===== src/rtl/cf_pwm_dt_pkg.sv =====
// cf_pwm_dt_pkg
// Shared types and constants for the CF_TMR32 dead-time / gate-drive stage.
//   pwm_state_t  : gate-drive FSM states
//   DT_W_DEFAULT : default width of the dead-time count registers
//   SYNC_STAGES  : flop count of the fault-pin synchronizer
package cf_pwm_dt_pkg;

    typedef enum logic [2:0] {
        IDLE  = 3'd0,
        HI_ON = 3'd1,
        LO_ON = 3'd2,
        DT_HI = 3'd3,
        DT_LO = 3'd4,
        FAULT = 3'd5
    } pwm_state_t;

    localparam int unsigned DT_W_DEFAULT = 8;
    localparam int unsigned SYNC_STAGES  = 2;

endpackage


===== src/rtl/cf_pwm_dt_sync.sv =====
// cf_pwm_dt_sync
// Multi-flop level synchronizer (SYNC_STAGES flops) for an asynchronous input.
// All flops reset to 0.
//   clk   in  : destination clock
//   rst_n in  : asynchronous active-low reset
//   din   in  : asynchronous input
//   dout  out : synchronized copy of din
module cf_pwm_dt_sync
    import cf_pwm_dt_pkg::*;
(
    input  logic clk,
    input  logic rst_n,
    input  logic din,
    output logic dout
);

    logic [SYNC_STAGES-1:0] sync_ff;

    always_ff @(posedge clk or negedge rst_n) begin
        if (!rst_n) begin
            sync_ff <= '0;
        end else begin
            sync_ff <= {sync_ff[SYNC_STAGES-2:0], din};
        end
    end

    assign dout = sync_ff[SYNC_STAGES-1];

endmodule


===== src/rtl/cf_pwm_deadtime.sv =====
// cf_pwm_deadtime
// Complementary high/low gate driver with break-before-make dead time and a
// sticky fault latch, fed by one CF_TMR32 PWM output.
//   CLK           in  : block clock
//   RESETn        in  : asynchronous active-low reset
//   en            in  : channel enable, 0 forces both gates off
//   pwm_in        in  : PWM from timer, synchronous to CLK
//   dt_rise       in  : dead cycles before pwm_hi turns on (gap = dt_rise+1)
//   dt_fall       in  : dead cycles before pwm_lo turns on (gap = dt_fall+1)
//   fault_in      in  : fault request, active high
//   fault_clr     in  : one-cycle pulse, clears the latched fault
//   pwm_hi        out : high-side gate (registered)
//   pwm_lo        out : low-side gate (registered)
//   dt_active     out : 1 while a dead-time gap is counted
//   fault_latched out : sticky fault status
// Build option: define CF_PWM_DT_FAULT_SYNC_EN to pass fault_in through a
// 2-flop synchronizer (for the raw pwm_fault pin); otherwise fault_in is used
// directly and must be synchronous to CLK.
module cf_pwm_deadtime
    import cf_pwm_dt_pkg::*;
#(
    parameter int unsigned DT_W = DT_W_DEFAULT
) (
    input  logic            CLK,
    input  logic            RESETn,
    input  logic            en,
    input  logic            pwm_in,
    input  logic [DT_W-1:0] dt_rise,
    input  logic [DT_W-1:0] dt_fall,
    input  logic            fault_in,
    input  logic            fault_clr,
    output logic            pwm_hi,
    output logic            pwm_lo,
    output logic            dt_active,
    output logic            fault_latched
);

    logic            fault_s;
    logic            pwm_q;
    logic            pwm_edge;
    pwm_state_t      state;
    pwm_state_t      state_n;
    logic [DT_W-1:0] cnt;
    logic [DT_W-1:0] cnt_n;

`ifdef CF_PWM_DT_FAULT_SYNC_EN
    cf_pwm_dt_sync u_fault_sync (
        .clk   (CLK),
        .rst_n (RESETn),
        .din   (fault_in),
        .dout  (fault_s)
    );
`else
    assign fault_s = fault_in;
`endif

    // Edge is seen in the same cycle pwm_in changes.
    assign pwm_edge = (pwm_in != pwm_q);

    // Priority: fault > !en > pwm edge > counter.
    always_comb begin
        state_n = state;
        cnt_n   = cnt;
        if (fault_s) begin
            state_n = FAULT;
        end else if (state == FAULT) begin
            if (fault_clr) begin
                state_n = IDLE;
            end
        end else if (!en) begin
            state_n = IDLE;
        end else begin
            case (state)
                IDLE: begin
                    if (pwm_in) begin
                        state_n = DT_HI;
                        cnt_n   = dt_rise;
                    end else begin
                        state_n = DT_LO;
                        cnt_n   = dt_fall;
                    end
                end
                HI_ON: begin
                    if (pwm_edge && !pwm_in) begin
                        state_n = DT_LO;
                        cnt_n   = dt_fall;
                    end
                end
                LO_ON: begin
                    if (pwm_edge && pwm_in) begin
                        state_n = DT_HI;
                        cnt_n   = dt_rise;
                    end
                end
                DT_HI: begin
                    // A reversing edge restarts the full gap in the new direction.
                    if (pwm_edge) begin
                        state_n = DT_LO;
                        cnt_n   = dt_fall;
                    end else if (cnt == '0) begin
                        state_n = HI_ON;
                    end else begin
                        cnt_n = cnt - DT_W'(1);
                    end
                end
                DT_LO: begin
                    if (pwm_edge) begin
                        state_n = DT_HI;
                        cnt_n   = dt_rise;
                    end else if (cnt == '0) begin
                        state_n = LO_ON;
                    end else begin
                        cnt_n = cnt - DT_W'(1);
                    end
                end
                default: begin
                    state_n = IDLE;
                end
            endcase
        end
    end

    // Outputs are decoded from the next state so they are registered alongside it.
    always_ff @(posedge CLK or negedge RESETn) begin
        if (!RESETn) begin
            state         <= IDLE;
            cnt           <= '0;
            pwm_q         <= 1'b0;
            pwm_hi        <= 1'b0;
            pwm_lo        <= 1'b0;
            dt_active     <= 1'b0;
            fault_latched <= 1'b0;
        end else begin
            state         <= state_n;
            cnt           <= cnt_n;
            pwm_q         <= pwm_in;
            pwm_hi        <= (state_n == HI_ON);
            pwm_lo        <= (state_n == LO_ON);
            dt_active     <= (state_n == DT_HI) || (state_n == DT_LO);
            fault_latched <= (state_n == FAULT);
        end
    end

endmodule


===== config.mk =====
export PLATFORM = ihp-sg13g2
export DESIGN_NAME = cf_pwm_deadtime
export DESIGN_NICKNAME = d
export VERILOG_FILES = /design/src/rtl/cf_pwm_dt_pkg.sv /design/src/rtl/cf_pwm_dt_sync.sv /design/src/rtl/cf_pwm_deadtime.sv
export SDC_FILE = /design/constraint.sdc
export NUM_CORES = 1
export LEC_CHECK = 0
export ABC_CLOCK_PERIOD_IN_PS = 1100
export BUFFER_PORTS_ARGS = -buffer_cell sg13g2_buf_4
export CAP_MARGIN = 40
export CORE_UTILIZATION = 50
export DETAILED_ROUTE_END_ITERATION = 16
export GPL_TIMING_DRIVEN = 0
export PLACE_DENSITY = 0.74
export SYNTH_ARGS = -nofsm -noshare
export SYNTH_HDL_FRONTEND = slang
export SYNTH_SLANG_ARGS = --single-unit

===== constraint.sdc =====
create_clock -name CLK -period 1.1 [get_ports CLK]
set_input_delay 0.22 -clock CLK [delete_from_list [all_inputs] [get_ports CLK]]
set_output_delay 0.22 -clock CLK [all_outputs]
set_load 0.05 [all_outputs]

==> impl_metrics.py, run 1 <==
metrics = {
    "layout": {
        "final_cells": 210,
        "nets": 234,
        "seqCellArea_sq_um": 791,
        "n_antenna_cell": 0,
        "nFillCells": 128,
        "fin_util_pct": 82.9,
        "design_area_sq_um": 3180,
        "syn_to_final_growth_pct": 54.6,
        "drive_gt1_share_pct": 43.3,
        "multiInputGateArea_sq_um": 1290,
    },
    "detailed_routing": {
        "final_antenna_net_count": 0,
        "drcViolationCount": 0,
        "drt_first_iter_violations": 236,
        "viasPerCell": 7.24,
        "detailroute.via_count": 1521,
        "drt-wirelength-per-cell_um": 30.8,
        "wirelength_um": 6470,
        "firstDrtPassIters": 4,
    },
    "timing": {
        "min_period_ps": 1210,
        "worst_slack_ps": -114,
        "max_slew_margin_pct": 89.1,
        "rsz0062_at_grt": "true",
        "fin_worst_skew_ps": 11.0,
        "setup_viol": 12,
        "slew_violations": 0,
        "period_share_pct": 110,
        "tightestPinTransition_ps": 273,
        "tns_ps": -923,
        "hold_violations": 0,
        "drv_fanout": 0,
        "clock.fmax_mhz": 824,
    },
    "synthesis": {
        "ys_top_cells_by_area": "dfrbpq_1, o21ai_1, nor3_1, a221oi_1, nor2_1",
        "yosys_register_bits": 16,
        "yosysUniqueCellTypes": 28,
        "ys.flop_type": "dfrbpq_1",
        "yosysTopAreaCellShare_pct": 38.2,
        "ys_warn_count": 1,
        "netlist.top_cell.by_area": "dfrbpq_1",
        "syn-num-nets": 169,
        "syn_area_per_cell_sq_um": 14.0,
        "synthCells": 147,
        "yosysMostFrequentCell": "o21ai_1",
        "synth-seq-area-share_pct": 38.2,
        "synthesis.area_sq_um": 2050,
        "synth_commonest_cells": "o21ai_1, nor3_1, dfrbpq_1",
    },
    "worst_setup_path": {
        "max_stage_delay_ps": 220,
        "crit_type": "reg -> reg",
        "crit_slowest_cell": "dfrbpq_1",
        "required_ps": 1160,
        "arrival_ps": 1280,
        "start_kind": "register",
        "cp-end-kind": "register",
        "r2r_slack_ps": -110,
        "path_max_fanout": 6,
        "crit_top_cell": "buf_2",
        "cp_cell_sequence": "or2_1 > buf_2 > nand3b_1 > buf_4 > nand2_1 > a221oi_1 > buf_2 > and2_1",
    },
    "pwr": {
        "powerDensity_nw_per_um2": 640,
        "power_switching_uw": 636,
        "cellLeakagePower_nw": 75.5,
        "power_frac_comb_pct": 37.7,
        "p_sw_share_pct": 31.3,
        "seq_power_share_pct": 51.0,
        "clkPwrFrac_pct": 11.3,
        "ir_worst_vdd_v": 0.00397,
        "intPower_mw": 1.40,
    },
    "die": {
        "initial_core_util_pct": 53.6,
        "fp.dieW_um": 99.1,
        "die_area_sq_um": 9820,
        "rows": 16,
        "core_area_sq_um": 3830,
        "die_y_um": 99.1,
        "taps": 0,
        "io_pins": 26,
    },
    "grt": {
        "grt_usage_pct": 8.19,
        "first_global_vias": 1312,
        "grt_overflow": 0,
        "grt_max_degree": 9,
        "antenna_found_initial": 0,
        "grt_pass1_wl_um": 8550,
    },
    "cts": {
        "clock_latency_ps": 190,
        "clk_path_buf_depth": 2,
        "tritoncts": "done",
        "path_clk_slew_ps": 60,
        "cts_buffers": 5,
        "cts_root_buf": "buf_2",
        "ctsHoldBuffers": 0,
        "numClockSinks": 16,
        "htreeDepth": 2,
    },
    "place": {
        "dp_hpwl_um": 3620,
        "placement.setup.worst_slack_ps": -362,
        "port_buffers": 25,
        "dp.cells": 182,
        "dpl_cell_area_sq_um": 2490,
        "gp_congestion": 0.489,
    },
    "outcome": {
        "status": "finished, violations left",
        "failed_checks": "setup timing",
    },
    "worst_hold_path": {
        "min_path_type": "in -> async",
    },
    "job": {
        "cap_viol_max_count": 0,
    },
}
worst paths after layout:
path                           from             to  depth (start not counted)
setup / recovery             cnt[7]         pwm_lo                          8
hold / removal               RESETn         pwm_hi                          1
setup reg to reg             cnt[7]         pwm_lo                          8
hold reg to reg              cnt[5]         cnt[5]                          2
max in group asynchronous    RESETn  fault_latched                          3
min in group CLK           fault_in  fault_latched                          3
per-layer routing:
layer   track usage (%)  routed length (um)  vias up
Metal4            0.867                1110        0
Metal3             11.8                2470      155
Metal2             21.4                2890      693
Metal5                0                   0        -
Metal1                -                   -      673
layout by cell type (no fill, tap or decap), types with 2 or more instances in the layout:
cell type / count
buf_4: 27
buf_16: 3
nand2b_1: 3
nand3_1: 3
nor3_1: 3
a22oi_1: 3
nor2b_1: 4
inv_1: 7
nand4_1: 3
nor3_2: 16
or2_1: 3
dfrbpq_1: 12
buf_8: 11
dfrbpq_2: 4
o21ai_1: 23
nor2_2: 2
buf_1: 20
nor2_1: 9
a21oi_2: 3
a21oi_1: 5
a221oi_1: 8
buf_2: 14
and2_1: 2
nor4_2: 3
nand2_1: 5
nor2b_2: 3
stage by stage:
step                      power [mW]  hold slack [ps]
after detailed placement        1.52              318
after floorplan                 1.35              252
after global routing            2.12              197
final                           2.03              221
after global placement          1.50              305
after CTS                       1.89              212
state kept, by name, indices dropped and copies added, names as in the netlist:
signal / flops
pwm_lo: 1
pwm_q: 1
dt_active: 1
cnt: 8
fault_latched: 1
state: 3
pwm_hi: 1
kinds of logic (layout without fill, tap and decap cells):
family | count (synthesis) | in the layout | share of synthesized area [%]
AOI/OAI and AO/OA | 43 | 43 | 21.6
buffers and inverters | 19 | 82 | 7.86
DFF | 16 | 16 | 38.2
xor gates and xnor gates | 1 | 1 | 0.707
and+or+nand+nor | 66 | 66 | 29.9
muxes | 2 | 2 | 1.77
final cells by class:
type	count	area share (%)
multi-input cells	112	40.5
repair buffers	60	25.5
flip-flops and latches	16	24.9
plain buffers	10	6.40
clock buffers	5	1.43
inverters	7	1.20
power by group through the flow:
stage | registers, mW | clock network, mW | logic, mW
finish | 1.04 | 0.229 | 0.766
global route | 1.05 | 0.256 | 0.812
CTS | 1.02 | 0.226 | 0.639
detailed placement | 1.03 | 0 | 0.495
global placement | 1.02 | 0 | 0.476
floorplan | 1.02 | 0 | 0.333
what timing repair did:
action,in CTS,in global routing
resized for setup,49,23
endpoints found under the setup margin,13,13
cloned,0,0
setup buffers,16,9
pin swaps,20,21
critical path, delay by kind of cell (launching register included):
| family | cells | cell delay [ps] |
|---|---|---|
| simple gates | 4 | 340 |
| compound gates | 1 | 170 |
| buf+inv | 3 | 350 |
| flops | 1 | 220 |
Power figures use the tool's default switching activity.
==> run 2, diff against run 1 <==
--- a/config.mk
+++ b/config.mk
@@ -10,2 +10,3 @@
 export CAP_MARGIN = 40
+export CORE_MARGIN = 22
 export CORE_UTILIZATION = 50
--- a/constraint.sdc
+++ b/constraint.sdc
@@ -3,2 +3,2 @@
 set_output_delay 0.22 -clock CLK [all_outputs]
-set_load 0.05 [all_outputs]
+set_load 0.02 [all_outputs]
==> run 2 against run 1 <==
  * The run still ends with setup timing unresolved
  * Clock-buffer cell count unchanged
  * Routed wire length is 0.39% higher
  * Via count fell by 1.8%
  * Maximum frequency increased by 2.1%
  * Flip-flop and latch count stayed put
  * Critical endpoint is now cnt[7]
  * Largest power group unchanged
  * Highest routed layer is now Metal5
==> impl_metrics.py, run 2 (synthesis gave the netlist of run 1 again) <==
metrics = {
    "outcome": {
        "status": "finished, violations left",
        "failed_checks": "setup timing",
    },
    "worst_setup_path": {
        "crit_top_cell": "buf_8",
        "cp-end-kind": "register",
        "crit_slowest_cell": "dfrbpq_2",
        "max_stage_delay_ps": 220,
        "rr_worst_depth": 9,
        "reg2reg_from": "state[0]",
        "arrival_ps": 1250,
        "r2r_slack_ps": -90,
        "crit_type": "reg -> reg",
        "start_kind": "register",
        "cp.depth": 9,
        "required_ps": 1160,
        "cp_cell_sequence": "buf_8 > buf_8 > nand2_2 > mux2_2 > buf_8 > buf_16 > nor3_2 > o21ai_1 > o21ai_1",
        "crit_family": "buffers and inverters",
        "timing.critical_path.buf_inv": 4,
        "regToRegEndpoint": "cnt[7]",
        "path_max_fanout": 8,
    },
    "die": {
        "rows": 16,
        "core_area_sq_um": 3860,
        "die_y_um": 108,
        "fp.dieW_um": 108,
        "taps": 0,
        "initial_core_util_pct": 53.2,
        "io_pins": 26,
        "die_area_sq_um": 11700,
    },
    "layout": {
        "drive_gt1_share_pct": 43.0,
        "top_register": "cnt",
        "largest_reg_flops": 8,
        "nets": 238,
        "fin_util_pct": 84.2,
        "top_regs": "cnt (8), state (3)",
        "syn_to_final_growth_pct": 58.3,
        "nFillCells": 125,
        "final_common_cell": "buf_4",
        "n_antenna_cell": 0,
        "layout_common_cells": "buf_4, buf_1, o21ai_1, buf_2",
    },
    "timing": {
        "fin_worst_skew_ps": 10.8,
        "max_slew_margin_pct": 88.7,
        "rsz0062_at_grt": "true",
        "period_share_pct": 108,
        "min_period_ps": 1190,
        "tightestPinTransition_ps": 283,
        "setup_viol": 11,
        "worst_slack_ps": -89.3,
        "clock.fmax_mhz": 841,
        "hold_violations": 0,
        "slew_violations": 0,
        "drv_fanout": 0,
    },
    "cts": {
        "ctsHoldBuffers": 0,
        "htreeDepth": 2,
        "tritoncts": "done",
        "cts_buffers": 5,
        "path_clk_slew_ps": 60,
        "numClockSinks": 16,
        "cts_root_buf": "buf_2",
        "clock_latency_ps": 190,
        "clk_path_buf_depth": 2,
    },
    "detailed_routing": {
        "detailroute.via_count": 1494,
        "firstDrtPassIters": 4,
        "metal2_length_um": 3110,
        "drcViolationCount": 0,
        "viasPerCell": 6.98,
        "drt_first_iter_violations": 160,
        "wl_metal4_um": 715,
        "final_antenna_net_count": 0,
        "drt-wirelength-per-cell_um": 30.3,
        "wirelength_um": 6490,
        "wl_metal3_um": 2660,
    },
    "job": {
        "cap_viol_max_count": 0,
    },
    "grt": {
        "first_global_vias": 1359,
        "grt_max_degree": 9,
        "grt_pass1_wl_um": 8980,
        "grt_usage_pct": 6.96,
        "antenna_found_initial": 0,
        "grt_overflow": 0,
    },
    "place": {
        "placement.setup.worst_slack_ps": -371,
        "gp_congestion": 0.539,
        "port_buffers": 25,
        "dp_hpwl_um": 3730,
    },
    "pwr": {
        "ir_worst_vdd_v": 0.00448,
        "powerDensity_nw_per_um2": 621,
        "finalPower_mw": 2.02,
        "cellLeakagePower_nw": 74.9,
    },
    "worst_hold_path": {
        "min_path_type": "in -> async",
    },
}
-- run 2: cell types whose count changed in the layout (fill, tap and decap cells not counted), sizes merged --
cell	before	now
buf	75	79
-- run 2: worst max path at each step --
stage               endpoint      from  slack, ps
floorplan             cnt[3]     pwm_q         60
global placement      cnt[6]    pwm_in       -150
detailed placement    cnt[3]    pwm_in       -370
CTS                   cnt[5]     pwm_q        -10
global route          cnt[2]  state[1]       -150
finish                cnt[7]  state[0]        -90
-- run 2: metrics by stage --
| step | instances | hold WS, ps | cell area, sq um | TNS (ps) |
|---|---|---|---|---|
| 6_report | 214 | 201 | 3250 | -624 |
| 2_1_floorplan | 147 | 252 | 2050 | 0 |
| 3_5_place_dp | 182 | 304 | 2490 | -3950 |
| 4_1_cts | 205 | 197 | 3000 | -24.2 |
| 5_1_grt | 214 | 177 | 3250 | -1320 |
| 3_3_place_gp | 172 | 306 | 2420 | -1290 |
-- run 2: area by class of cell --
type | instances | area, sq um | area share (%)
buffer | 9 | 209 | 6.42
clock buffer | 5 | 45.4 | 1.40
inverter | 7 | 38.1 | 1.17
multi-input combinational | 112 | 1250 | 38.3
sequential | 16 | 802 | 24.7
timing repair buffer | 65 | 911 | 28.0
-- run 2: report_power, final --
| part | total [mW] | internal, mW | switching, mW |
|---|---|---|---|
| clock network | 0.229 | 0.0901 | 0.139 |
| registers | 1.06 | 0.955 | 0.100 |
| logic | 0.734 | 0.366 | 0.368 |
-- run 2: what timing repair did --
action,in CTS,in global routing
setup buffers,19,11
pin swaps,19,20
endpoints found under the setup margin,13,13
resized for setup,47,31
-- run 2: routing by layer --
layer | GRT usage (%) | vias to the layer above | part of all wire [%]
Metal4 | 0 | 2 | 11
Metal2 | 19.2 | 697 | 48
Metal1 | - | 679 | -
Metal3 | 9.89 | 116 | 41
Metal5 | 0 | - | 0.17
==> run 3, diff against run 2 <==
Settings changed: ABC_AREA set to 1, CORE_AREA set to 22 22 85 88, CORE_MARGIN 22 to unset, CORE_UTILIZATION 50 to unset, DIE_AREA set to 0 0 107 110, PLACE_DENSITY 0.74 to 0.71.
==> run 3 against run 2 <==
  * Largest cell class unchanged
  * Maximum frequency grew 3.0%
  * Die area increased by 0.74%
  * Critical path depth rose by 1
  * Cell area down 19%
  * The flow still finishes with violations (setup timing)
  * Non-clock buffer count fell by 17
  * Flip-flop and latch count unchanged
  * Synthesized cell count down 0.68%
  * Critical endpoint unchanged
==> impl_metrics.py, run 3 <==
metrics = {
    "die": {
        "core_area_sq_um": 4040,
        "taps": 0,
        "die_area_sq_um": 11800,
        "initial_core_util_pct": 45.5,
        "io_pins": 26,
        "rows": 17,
        "fp.dieW_um": 107,
        "die_y_um": 110,
    },
    "pwr": {
        "seq_power_share_pct": 58.9,
        "ir_worst_vdd_v": 0.00600,
        "p_sw_share_pct": 27.0,
        "cellLeakagePower_nw": 107,
        "power_switching_uw": 469,
        "intPower_mw": 1.27,
        "power_frac_comb_pct": 28.1,
        "finalPower_mw": 1.74,
        "powerDensity_nw_per_um2": 662,
        "clkPwrFrac_pct": 13.1,
    },
    "synthesis": {
        "yosys_register_bits": 16,
        "synth_comb_area_leader": "simple AND/OR/NAND/NOR gates",
        "syn-num-nets": 168,
        "synth_mux_area_share_pct": 0,
        "synth_commonest_cells": "inv_1, nand2_1, o21ai_1",
        "netlist.top_cell.by_area": "dfrbpq_1",
        "synthesis.area_sq_um": 1840,
        "synth_xor_xnor_area_share_pct": 1.58,
        "synth-simple-area-share_pct": 28.4,
        "ys.flop_type": "dfrbpq_1",
        "syn_area_per_cell_sq_um": 12.6,
        "yosysTopAreaCellShare_pct": 42.6,
        "synth_compound_area_share_pct": 18.6,
        "ys_warn_count": 1,
        "synthCells": 146,
        "synth-seq-area-share_pct": 42.6,
        "ys_top_cells_by_area": "dfrbpq_1, o21ai_1, nand2_1, inv_1, nor2_1",
        "yosysMostFrequentCell": "inv_1",
        "yosysUniqueCellTypes": 22,
    },
    "cts": {
        "cts_root_buf": "buf_2",
        "clock_latency_ps": 190,
        "tritoncts": "done",
        "clk_path_buf_depth": 2,
        "path_clk_slew_ps": 60,
        "cts_buffers": 5,
        "numClockSinks": 16,
        "htreeDepth": 2,
    },
    "worst_setup_path": {
        "crit_top_cell": "o21ai_1",
        "arrival_ps": 1240,
        "cp-end-kind": "register",
        "crit_slowest_cell": "dfrbpq_2",
        "required_ps": 1180,
        "start_kind": "register",
        "cp_cell_sequence": "inv_2 > o21ai_1 > nand2_1 > o21ai_1 > nand3_1 > buf_1 > buf_2 > buf_8 > o21ai_1 > o21ai_1",
        "timing.critical_path.buf_inv": 4,
        "max_stage_delay_ps": 240,
        "path_max_fanout": 8,
        "crit_family": "buffers and inverters",
        "crit_type": "reg -> reg",
    },
    "layout": {
        "final_common_cell": "buf_4",
        "layout_common_cells": "buf_4, buf_1, o21ai_1, inv_1, nand2_1",
        "top_regs": "cnt (8), state (3)",
        "drive_gt1_share_pct": 35.0,
        "syn_to_final_growth_pct": 42.7,
        "largest_reg_flops": 8,
        "final_cells": 206,
        "n_antenna_cell": 0,
        "top_register": "cnt",
        "fin_util_pct": 64.9,
        "nets": 230,
        "nFillCells": 206,
    },
    "timing": {
        "rsz0062_at_grt": "true",
        "hold_violations": 0,
        "fin_worst_skew_ps": 10.5,
        "drv_fanout": 0,
        "setup_viol": 9,
        "holdWs_ps": 136,
        "worst_slack_ps": -54.9,
        "slew_violations": 0,
        "max_slew_margin_pct": 90.7,
        "min_period_ps": 1150,
        "clock.fmax_mhz": 866,
        "tightestPinTransition_ps": 234,
        "period_share_pct": 105,
    },
    "detailed_routing": {
        "firstDrtPassIters": 4,
        "wirelength_um": 4750,
        "drt_first_iter_violations": 64,
        "final_antenna_net_count": 0,
        "detailroute.via_count": 1219,
        "drt-wirelength-per-cell_um": 23.1,
        "drcViolationCount": 0,
        "viasPerCell": 5.92,
    },
    "grt": {
        "antenna_found_initial": 0,
        "use_metal2_pct": 15.2,
        "grtUsagemetal3_pct": 7.26,
        "grt_max_degree": 9,
        "grt_overflow": 0,
        "grt_pass1_wl_um": 6980,
        "grtUsagemetal4_pct": 0.694,
        "first_global_vias": 1125,
        "top_usage_layer": "Metal2",
        "grt_usage_pct": 5.54,
    },
    "place": {
        "dp_hpwl_um": 3150,
        "placement.setup.worst_slack_ps": -283,
        "gp_congestion": 0.473,
        "port_buffers": 25,
        "dp.cells": 174,
    },
    "worst_hold_path": {
        "min_path_type": "in -> reg",
    },
    "outcome": {
        "status": "finished, violations left",
        "failed_checks": "setup timing",
    },
    "job": {
        "cap_viol_max_count": 0,
    },
}
==> run 3: changes by cell type after synthesis, moves of 3 or more <==
cell	before	now
inv_1	7	25
nand2_1	6	23
nor3_1	17	4
a221oi_1	8	1
buf_2	7	0
nand3_1	3	10
nor2_1	11	18
nor2b_1	7	1
nor4_1	4	1
or2_1	3	0
==> run 3: area by class of cell <==
class | instances | area [sq um] | area share, %
multi-input combinational | 102 | 982 | 37.4
sequential | 16 | 795 | 30.3
timing repair buffer | 55 | 608 | 23.2
inverter | 26 | 171 | 6.50
clock buffer | 5 | 45.4 | 1.73
buffer | 2 | 23.6 | 0.899
==> run 3: routing by layer <==
layer   vias to the layer above  routed length, um
Metal1                      616                  -
Metal2                      557               2700
Metal3                       46               1780
Metal4                        0                269
Metal5                        -                  0
==> run 3: kinds of logic (layout without fill, tap and decap cells) <==
family / count (synthesis) / in the layout
xor+xnor: 2 / 2
flops: 16 / 16
buf+inv: 28 / 88
simple gates: 64 / 64
compound gates: 36 / 36
==> run 3: metrics by stage <==
step	instance area, sq um	setup TNS (ps)
6_report	2620	-366
3_3_place_gp	2200	-2070
4_1_cts	2450	-415
3_5_place_dp	2220	-2730
2_1_floorplan	1840	-42.3
5_1_grt	2620	-1570
==> run 3: power groups by stage <==
stage	clock, mW	combinational [mW]	sequential (mW)
after CTS	0.231	0.427	1.02
after global routing	0.249	0.545	1.03
final	0.227	0.488	1.02
after floorplan	0	0.235	1.01
after detailed placement	0	0.365	1.02
after global placement	0	0.351	1.02
==> run 3: worst reg2reg max path, stage by stage, from the launching register on <==
cell      delay, ps
dfrbpq_2        240
inv_2            60
o21ai_1          40
nand2_1          70
o21ai_1          60
nand3_1         130
buf_1           100
buf_2            90
buf_8            90
o21ai_1         100
o21ai_1          60
==> run 3: path summary, 6_finish.rpt <==
path | from | to | slack (ps) | depth (start not counted)
setup / recovery | state[0] | cnt[7] | -50 | 10
hold / removal | pwm_in | pwm_q | 140 | 1
setup reg to reg | state[0] | cnt[7] | -50 | 10
hold reg to reg | cnt[7] | cnt[7] | 310 | 2
max in group asynchronous | RESETn | cnt[1] | 330 | 3
min in group asynchronous | RESETn | pwm_lo | 210 | 1
==> run 3: timing repair <==
| item | 4_1_cts | 5_1_grt |
|---|---|---|
| setup endpoints to repair | 13 | 13 |
| cloned | 0 | 0 |
| gates resized for setup | 22 | 20 |
| hold buffers | 0 | 0 |
| pin swaps | 7 | 15 |
| setup buffers | 16 | 14 |
| hold endpoints to repair | 0 | 0 |
